==> src/rtl/funct_generator_pkg.sv <==
// Shared types and helpers for the function generator sample loader.
package funct_generator_pkg;

    typedef enum logic [1:0] {
        IDLE = 2'd0,
        LOAD = 2'd1,
        RUN  = 2'd2
    } loader_state_t;

    localparam int DW_DEF = 8;
    localparam int AW_DEF = 6;

    // A load length is usable when it is non-zero and fits the 2^aw sample RAM.
    function automatic logic len_ok(input logic [31:0] len, input int unsigned aw);
        return (len != 32'd0) && (len <= (32'd1 << aw));
    endfunction

endpackage

==> src/rtl/loader_cnt.sv <==
// Up-counter with synchronous clear and count enable; clear has priority.
module loader_cnt #(
    parameter int W = 7
) (
    input  logic         clk,
    input  logic         rst_n,
    input  logic         clr_i,
    input  logic         en_i,
    output logic [W-1:0] cnt_o
);

    logic [W-1:0] cnt_q;

    // Count register; reset and clear both return to zero.
    always_ff @(posedge clk) begin
        if (!rst_n)      cnt_q <= '0;
        else if (clr_i)  cnt_q <= '0;
        else if (en_i)   cnt_q <= cnt_q + W'(1);
    end

    assign cnt_o = cnt_q;

endmodule

==> src/rtl/funct_generator_loader.sv <==
// Drains waveform samples from the upstream FIFO into the generator sample RAM,
// holds the generator in configuration while loading, then releases it to run.
// Optional FIFO-starvation timeout: define LOADER_TIMEOUT_EN.
//
// state | meaning
// IDLE  | generator disabled, waiting for start_i
// LOAD  | popping FIFO and writing sample RAM, generator held in configure
// RUN   | samples loaded, generator running
module funct_generator_loader
    import funct_generator_pkg::*;
#(
    parameter int DW  = DW_DEF,
    parameter int AW  = AW_DEF,
    parameter int TMO = 255
) (
    input  logic          clk,
    input  logic          rst_n,
    input  logic          start_i,
    input  logic          stop_i,
    input  logic [AW:0]   len_i,
    input  logic          fifo_empty_i,
    input  logic [DW-1:0] fifo_data_i,
    output logic          fifo_rd_o,
    output logic          mem_we_o,
    output logic [AW-1:0] mem_addr_o,
    output logic [DW-1:0] mem_data_o,
    output logic          enh_conf_o,
    output logic          en_low_o,
    output logic          busy_o,
    output logic          done_o,
    output logic          err_o
);

    loader_state_t state_q, state_d;
    logic [AW:0]   len_q, len_d;
    logic [AW:0]   rd_cnt, wr_cnt;
    logic          rd_q;
    logic          load_go;
    logic          start_ok;
    logic          last_wr;
    logic          tmo_hit;
    logic          enh_conf_q, enh_conf_d;
    logic          en_low_q, en_low_d;
    logic          busy_q, busy_d;
    logic          done_q, done_d;
    logic          err_q, err_d;

    assign start_ok = len_ok(32'(len_i), AW);
    assign last_wr  = rd_q && (wr_cnt == (len_q - (AW+1)'(1)));

    // Pop strobe; gated by reset so a reset cycle never consumes a sample.
    assign fifo_rd_o = rst_n && (state_q == LOAD) && !fifo_empty_i
                       && (rd_cnt < len_q) && !stop_i && !tmo_hit;

    // RAM write follows the pop by one cycle; data passes straight from the FIFO.
    assign mem_we_o   = rst_n && rd_q;
    assign mem_addr_o = mem_we_o ? wr_cnt[AW-1:0] : '0;
    assign mem_data_o = mem_we_o ? fifo_data_i : '0;

    loader_cnt #(.W(AW+1)) u_rd_cnt (
        .clk   (clk),
        .rst_n (rst_n),
        .clr_i (load_go),
        .en_i  (fifo_rd_o),
        .cnt_o (rd_cnt)
    );

    loader_cnt #(.W(AW+1)) u_wr_cnt (
        .clk   (clk),
        .rst_n (rst_n),
        .clr_i (load_go),
        .en_i  (mem_we_o),
        .cnt_o (wr_cnt)
    );

`ifdef LOADER_TIMEOUT_EN
    localparam int TW = $clog2(TMO + 1);
    logic [TW-1:0] tmo_cnt;

    loader_cnt #(.W(TW)) u_tmo_cnt (
        .clk   (clk),
        .rst_n (rst_n),
        .clr_i (load_go || fifo_rd_o || (state_q != LOAD)),
        .en_i  ((state_q == LOAD) && fifo_empty_i && (rd_cnt < len_q) && !tmo_hit),
        .cnt_o (tmo_cnt)
    );

    assign tmo_hit = (state_q == LOAD) && (tmo_cnt == TW'(TMO));
`else
    assign tmo_hit = 1'b0;
`endif

    // Next state and registered output values; stop_i outranks start_i everywhere.
    always_comb begin
        state_d = state_q;
        len_d   = len_q;
        load_go = 1'b0;
        done_d  = 1'b0;
        err_d   = 1'b0;
        case (state_q)
            IDLE, RUN: begin
                if (stop_i) begin
                    state_d = IDLE;
                end else if (start_i) begin
                    if (start_ok) begin
                        state_d = LOAD;
                        len_d   = len_i;
                        load_go = 1'b1;
                    end else begin
                        err_d = 1'b1;
                    end
                end
            end
            LOAD: begin
                if (stop_i) begin
                    state_d = IDLE;
                end else if (tmo_hit) begin
                    state_d = IDLE;
                    err_d   = 1'b1;
                end else if (last_wr) begin
                    state_d = RUN;
                    done_d  = 1'b1;
                end
            end
            default: state_d = IDLE;
        endcase
        enh_conf_d = (state_d == LOAD);
        en_low_d   = (state_d != RUN);
        busy_d     = (state_d == LOAD);
    end

    // State, latched length, pop pipeline and registered outputs.
    always_ff @(posedge clk) begin
        if (!rst_n) begin
            state_q    <= IDLE;
            len_q      <= '0;
            rd_q       <= 1'b0;
            enh_conf_q <= 1'b0;
            en_low_q   <= 1'b1;
            busy_q     <= 1'b0;
            done_q     <= 1'b0;
            err_q      <= 1'b0;
        end else begin
            state_q    <= state_d;
            len_q      <= len_d;
            rd_q       <= fifo_rd_o;
            enh_conf_q <= enh_conf_d;
            en_low_q   <= en_low_d;
            busy_q     <= busy_d;
            done_q     <= done_d;
            err_q      <= err_d;
        end
    end

    assign enh_conf_o = enh_conf_q;
    assign en_low_o   = en_low_q;
    assign busy_o     = busy_q;
    assign done_o     = done_q;
    assign err_o      = err_q;

endmodule

==> config.mk <==
export PLATFORM = asap7
export DESIGN_NAME = funct_generator_loader
export DESIGN_NICKNAME = d
export VERILOG_FILES = /design/src/rtl/funct_generator_pkg.sv /design/src/rtl/loader_cnt.sv /design/src/rtl/funct_generator_loader.sv
export SDC_FILE = /design/constraint.sdc
export NUM_CORES = 1
export LEC_CHECK = 0
export BUFFER_PORTS_ARGS = -buffer_cell BUFx4_ASAP7_75t_R
export CAP_MARGIN = 25
export CORE_MARGIN = 2.5
export CORE_UTILIZATION = 35
export CORNER = BC
export DETAILED_ROUTE_END_ITERATION = 10
export PLACE_DENSITY = 0.54
export SYNTH_ARGS = -nofsm -noshare
export SYNTH_HDL_FRONTEND = slang
export SYNTH_SLANG_ARGS = --single-unit
export TNS_END_PERCENT = 100
==> constraint.sdc <==
# times in ps, capacitances in fF
create_clock -name clk -period 570 [get_ports clk]
set_input_delay 28.5 -clock clk [delete_from_list [all_inputs] [get_ports clk]]
set_output_delay 28.5 -clock clk [all_outputs]
set_load 1 [all_outputs]
==> results of run 1 <==
## per-stage QoR
stage | total power [uW] | setup slack (ps) | std cells
floorplan | 86.6 | 364 | 174
global placement | 92.4 | 340 | 262
detailed placement | 92.6 | 336 | 262
CTS | 132 | 298 | 266
global route | 135 | 291 | 266
finish | 132 | 299 | 266
## cell usage in the layout (no fill, tap or decap), types with 5 or more instances in the layout
cell type / n
AND3x1: 13
AND3x2: 5
AO21x1: 5
AO32x1: 7
BUFx4: 40
DFFHQNx1: 27
INVx1: 27
NAND2x1: 5
OA211x2: 6
OA21x2: 5
OAI21x1: 9
OR3x1: 11
XNOR2x2: 5
XOR2x2: 5
## registers in the layout, summed over array words and instances, names as in the netlist
signal / count
len_q: 7
rd_q: 1
en_low_o: 1
state_q: 2
u_rd_cnt.cnt_o: 7
err_o: 1
u_wr_cnt.cnt_o: 7
done_o: 1
## worst max-delay path by stage
stage	endpoint	cells past startpoint	slack (ps)
2_1_floorplan	u_rd_cnt.cnt_o[1]	8	364
3_3_place_gp	u_rd_cnt.cnt_o[1]	7	340
3_5_place_dp	u_wr_cnt.cnt_o[5]	7	336
4_1_cts	fifo_rd_o	7	298
5_1_grt	fifo_rd_o	7	291
6_report	fifo_rd_o	7	299
## area by class of cell
cell class              count  share of cell area
clock buffers               4              0.0164
inverters                  28              0.0449
well taps                  56              0.0591
repair buffers             40               0.148
multi-input cells         111               0.447
flip-flops and latches     27               0.285
## power groups by stage
| stage | Sequential, uW | Combinational, uW | Clock, uW |
|---|---|---|---|
| 5_1_grt | 73.0 | 17.7 | 44.5 |
| 3_5_place_dp | 75.7 | 17.0 | 0 |
| 4_1_cts | 72.9 | 17.0 | 42.6 |
| 6_report | 72.9 | 16.9 | 42.2 |
| 2_1_floorplan | 75.6 | 11.0 | 0 |
| 3_3_place_gp | 75.7 | 16.8 | 0 |
## worst max-delay path: stages, from the launching register on
cell      delay [ps]
DFFHQNx1          58
INVx1             16
OA211x2           29
AO221x1           22
OA211x2           25
NOR2x2            23
INVx2              9
BUFx4             20
## cells by family (layout without fill, tap and decap cells)
kind of cell	Yosys count	count (layout)	share of synthesized area
simple gates	61	61	0.278
buf+inv	36	72	0.0894
xor+xnor	10	10	0.0723
flops	27	27	0.355
compound gates	40	40	0.206
## layer usage
metal  vias to the layer above  routed length (um)  global-route usage
M7                           -                   0                   0
M6                           0                   0                   0
M5                           0                  25              0.0134
M4                          21                  51              0.0176
M3                          74                 237              0.0720
M2                         888                 205              0.0799
M1                         677                   -                   -
==> reports/summary.txt, run 1 <==
Tightest Hold Check Type = input port to flop
actual slew at the worst max-slew pin = 60.2 ps
crit path time final = 271 ps
CP startpoint kind = flop
Post-CTS Setup Bufs = 0
Max-Cap Viols = 0
Hold Slack = 7.34 ps
maximum vdd ir drop = 1210 uV
Root Driver = BUFx2
FILL cells = 307
switching part of the total power = 0.237
final period utilization = 0.476
DIE AREA = 168 um^2
slew margin rel. = 0.812
design area = 27.6 um^2
CTS-repair resized insts = 0
RePlAce Congestion = 0.518
setup TNS = 0 ps
list of most frequent post-synthesis cells = 27 x DFFHQNx1, 27 x INVx1, 13 x AND3x1
switching pwr = 31.2 uW
Register Area = 7.87 um^2
IO buf count = 40
Mapped Cells = 174
clk buf depth = 2
vias in the first global route = 1572
first-pass detailed-route iteration total = 2
FMAX = 3680 MHz
Synth async-reset ratio = 0
Total Nets Final = 231
first-pass GRT wire length = 813 um
combinational fraction of design power = 0.128
routed len/inst = 1.95 um
data required time at the worst endpoint = 542 ps
R2R Path Start = rd_q
Yosys reg bits = 27
total leakage power = 0.0183 uW
grt ovf = 0
num rows = 28
Final Hold Fails = 0
via count = 1660
Placement Cell Area = 27.2 um^2
Area contributors post-synth = DFFHQNx1 35%, INVx1 5.3%, AND3x1 5.1%
RSZ-0062 raised after global routing = no
worst skew pair latency = 39 ps
register area share after synthesis = 0.355
HP Start = len_i[1]
Routed WL = 519 um
top-area cell type share of the netlist area = 0.355
crit path max fanout = 13
status = completed
number of H-tree levels = 1
Slew Limit Fails = 0
Worst Hold Depth = 2
clock share of power = 0.320
Int Power = 101 uW
Synth Area per Inst = 0.128 um^2
Cell variety after synth = 31
Post-DP HPWL = 434 um
# DRC = 0
clk sink count = 27
all-layer global routing usage = 0.0375
pin count of the biggest net entering global routing = 19
critical path capture point type = output port
post-route clock skew = 3.13 ps
Ant. Diodes = 0
Die Y = 13.0 um
CP arrival = 243 ps
cts hold-fix bufs = 0
sequential power share = 0.552
Vias/cell = 6.24
R2R Path End = u_wr_cnt.cnt_o[5]
antenna viol nets, final = 0
IO Count = 41
Crit Path Class = flop to output port
Synth Flop Type = DFFHQNx1
Util after Layout = 0.463
total of warnings raised by yosys = 1
area leader, netlist = DFFHQNx1
final setup violation count = 0
area of the core = 59.6 um^2
R2R Setup Slk = 337 ps
Worst Setup SP = len_q[1]
Netlist Area Pre-Place = 22.2 um^2
TritonCTS Buffers = 3
worst hold endpoint = len_q[1]
fraction of layout cells with a size suffix above 1 = 0.410
Layout area overhead = 24.4%
R2R cell count = 7
CTS tree = done
Post-Syn Nets = 194
initial core utilization = 0.372
First DRT Iteration DRCs = 42
Multi-input gate area = 12.3 um^2
Horiz. Die Dim = 13.0 um
CTS clk-pin slew, worst paths = 35 ps
PwrDens = 4780 nW/um^2
Power figures use the tool's default switching activity.
==> run 2, diff against run 1 <==
Settings changed: PLACE_DENSITY 0.54 to 0.56.
Clock period 570 ps to 220 ps, I/O delays scaled along.
==> reports/summary.txt, run 2 (synthesis gave the netlist of run 1 again) <==
status = completed
critical path capture point type = flop
Ant. Diodes = 0
switching pwr = 81.7 uW
slew margin rel. = 0.863
FMAX = 4710 MHz
number of H-tree levels = 1
grt ovf = 0
CTS tree = done
Register Area = 7.87 um^2
crit path time final = 212 ps
Slew Limit Fails = 0
Root Driver = BUFx2
all-layer global routing usage = 0.0382
IO Count = 41
Routed M3 length = 264 um
total leakage power = 0.0212 uW
Layout area overhead = 35.0%
M4 Wirelength = 43 um
RePlAce Congestion = 0.516
sequential power share = 0.580
area of the core = 59.6 um^2
GRT M4 Usage = 0.0136
design area = 30.0 um^2
TritonCTS Buffers = 3
pin count of the biggest net entering global routing = 18
setup TNS = 0 ps
DIE AREA = 168 um^2
Max-Cap Viols = 0
Crit Path Class = flop to flop
via count = 1787
worst skew pair latency = 40 ps
initial core utilization = 0.372
Die Y = 13.0 um
combinational fraction of design power = 0.166
IO buf count = 40
M2 WL = 212 um
first-pass GRT wire length = 840 um
antenna viol nets, final = 0
Tightest Hold Check Type = input port to flop
CP startpoint kind = flop
total power = 325 uW
GRT Max-Usage Layer = M2
routed len/inst = 1.84 um
RSZ-0062 raised after global routing = no
switching part of the total power = 0.252
CP arrival = 244 ps
Hold Slack = 1.03 ps
First DRT Iteration DRCs = 28
Placement Cell Area = 28.4 um^2
# DRC = 0
Util after Layout = 0.503
M2 usage in global routing = 0.0809
Post-DP HPWL = 449 um
num rows = 28
post-route clock skew = 4.53 ps
clk buf depth = 2
data required time at the worst endpoint = 252 ps
Routed WL = 541 um
leading cell type in the layout, fill and taps excluded = BUFx4
actual slew at the worst max-slew pin = 43.8 ps
M3 usage = 0.0796
crit path max fanout = 8
clock share of power = 0.254
Vias/cell = 6.08
final period utilization = 0.964
fraction of layout cells with a size suffix above 1 = 0.479
Multi-input gate area = 12.3 um^2
clk sink count = 27
Total Nets Final = 259
first-pass detailed-route iteration total = 4
Horiz. Die Dim = 13.0 um
vias in the first global route = 1732
Int Power = 243 uW
FILL cells = 341
Final Hold Fails = 0
final setup violation count = 0
CTS clk-pin slew, worst paths = 37 ps
PwrDens = 10800 nW/um^2
most frequent cells in the layout = 39 x BUFx4, 27 x INVx1, 27 x DFFHQNx1
maximum vdd ir drop = 2540 uV
[run 2: cell count changes in the layout (fill, tap and decap cells not counted)]
cell,change
BUFx12,-1
BUFx2,+10
BUFx3,+16
BUFx4,-1
BUFx4f,+1
BUFx6f,+3
[run 2: metrics by stage]
stage / worst slack [ps] / instances
6_report: 7.82 / 294
2_1_floorplan: 14.5 / 174
5_1_grt: 1.32 / 294
4_1_cts: 0.779 / 291
3_3_place_gp: 14.6 / 276
3_5_place_dp: 11.2 / 276
[run 2: cell type report]
class                   instances  area share
clock buffers                   4     0.00973
flip-flops and latches         27       0.263
multi-input cells             111       0.412
well taps                      56      0.0545
inverters                      28      0.0414
repair buffers                 68       0.220
[run 2: per-layer routing]
metal | vias to the layer above | share of wire
M2 | 951 | 0.39
M6 | 0 | 0
M5 | 0 | 0.039
M3 | 85 | 0.49
M7 | - | 0
M4 | 18 | 0.079
M1 | 733 | -
[run 2: power groups by stage]
stage               sequential (uW)  combinational, uW  clock [uW]
floorplan                       196               28.6           0
global placement                196               48.1           0
detailed placement              196               48.7           0
CTS                             188               52.7        82.6
global route                    188               56.2        86.2
finish                          188               53.8        82.6
[run 2: worst paths after layout]
kind                     startpoint           endpoint  slack [ps]  depth (start not counted)
setup reg to reg         state_q[0]  u_rd_cnt.cnt_o[2]           8                          9
hold / removal             len_i[2]           len_q[2]           1                          3
hold reg to reg   u_rd_cnt.cnt_o[6]  u_rd_cnt.cnt_o[6]          38                          1
setup / recovery         state_q[0]  u_rd_cnt.cnt_o[2]           8                          9
[run 2: what timing repair did]
item,in CTS,in global routing
pin swaps,1,5
hold buffers,7,2
gates resized for setup,0,1
hold endpoints to repair,7,2
setup buffers,4,2
endpoints found under the setup margin,1,2
[run 2: critical path, cell delays in order (launching register included)]
cell      delay [ps]
DFFHQNx1          44
INVx1             10
AND4x1            18
OA211x2           29
OA211x2           29
NOR2x2            11
BUFx6f            16
BUFx6f            15
OR3x1             12
AND3x2            20
==> run 3, diff against run 2 <==
Clock period 220 ps to 260 ps, I/O delays scaled along.
==> reports/summary.txt, run 3 (synthesis gave the netlist of run 1 again) <==
status = completed
final period utilization = 0.967
Crit Path Class = flop to output port
R2R Path Start = len_q[1]
CTS tree = done
Worst Setup SP = len_q[1]
all-layer global routing usage = 0.0356
critical path capture point type = output port
Post-DP HPWL = 418 um
Ant. Diodes = 0
Tightest Hold Check Type = input port to flop
PwrDens = 9490 nW/um^2
initial core utilization = 0.372
Most common cell on crit path = OA211x2
total leakage power = 0.0185 uW
Horiz. Die Dim = 13.0 um
Layout area overhead = 26.7%
crit path cell chain = INVx1 -> OA211x2 -> AO221x1 -> OA211x2 -> NOR2x2 -> INVx2 -> BUFx4
Slew Limit Fails = 0
maximum vdd ir drop = 2890 uV
first-pass GRT wire length = 773 um
RSZ-0062 raised after global routing = no
DIE AREA = 168 um^2
CP startpoint kind = flop
fraction of layout cells with a size suffix above 1 = 0.434
design area = 28.1 um^2
most frequent cells in the layout = 40 x BUFx4, 27 x INVx1, 27 x DFFHQNx1
grt ovf = 0
TritonCTS Buffers = 3
CTS clk-pin slew, worst paths = 33 ps
leading cell type in the layout, fill and taps excluded = BUFx4
Root Driver = BUFx2
IO buf count = 40
worst skew pair latency = 38 ps
Hold Slack = 5.92 ps
Max-Cap Viols = 0
routed len/inst = 1.81 um
First DRT Iteration DRCs = 47
IO Count = 41
Routed WL = 499 um
final setup violation count = 0
setup TNS = 0 ps
Placement Cell Area = 27.3 um^2
actual slew at the worst max-slew pin = 53.5 ps
total power = 267 uW
FILL cells = 321
vias in the first global route = 1617
area of the core = 59.6 um^2
antenna viol nets, final = 0
data required time at the worst endpoint = 247 ps
R2R Setup Slk = 37 ps
clk buf depth = 2
CTS-repair resized insts = 0
HP Start = len_i[1]
Worst path slowest cell = DFFHQNx1
Util after Layout = 0.472
RePlAce Congestion = 0.508
post-route clock skew = 3.36 ps
crit path max fanout = 13
number of H-tree levels = 1
via count = 1667
Total Nets Final = 240
Final Hold Fails = 0
crit-path max cell delay = 56 ps
slew margin rel. = 0.833
FMAX = 3980 MHz
first-pass detailed-route iteration total = 2
crit-path leading delay family = compound AO/OA/AOI/OAI gates
# DRC = 0
Vias/cell = 6.06
CP arrival = 238 ps
clk sink count = 27
pin count of the biggest net entering global routing = 19
num rows = 28
worst path bufs/invs = 3
Die Y = 13.0 um
crit path time final = 251 ps
## run 3: worst paths after layout
check / end / depth (start not counted)
worst min-delay path: len_q[1] / 3
worst max-delay path: fifo_rd_o / 7
worst max register to register: u_rd_cnt.cnt_o[4] / 7
worst min register to register: u_rd_cnt.cnt_o[6] / 1
## run 3: power by group
| part | switching (uW) | total [uW] | internal (uW) |
|---|---|---|---|
| Sequential | 1.70 | 160 | 158 |
| Clock | 47.0 | 67.8 | 20.8 |
| Combinational | 16.9 | 39.5 | 22.6 |
## run 3: worst reg2reg max path: stages (launching register included)
cell	delay, ps
DFFHQNx1	56
INVx1	15
OA211x2	29
AO221x1	22
OA211x2	25
NOR2x2	23
OR5x1	26
AND3x2	20
## run 3: per-stage QoR
stage / std cells / worst slack (ps)
final: 275 / 8.62
after global placement: 263 / 39.7
after floorplan: 174 / 54.5
after global routing: 275 / 0.184
after detailed placement: 263 / 37.5
after CTS: 275 / 8.38
## run 3: cell type report
type                    count  area, um^2  share of cell area
flip-flops and latches     27        7.87               0.280
multi-input cells         111        12.3               0.439
inverters                  28        1.24              0.0441
well taps                  56        1.63              0.0581
repair buffers             49        4.75               0.169
clock buffers               4       0.292              0.0104
## run 3: repair_timing
action	CTS	global route
hold buffers	8	0
setup buffers	0	0
endpoints found under the hold margin	8	0
## run 3: routing by layer
metal	global-route usage	wire length, um
M2	0.0769	209
M3	0.0697	227
M4	0.0141	39
M5	0.0124	22
M6	0	0
M7	0	0
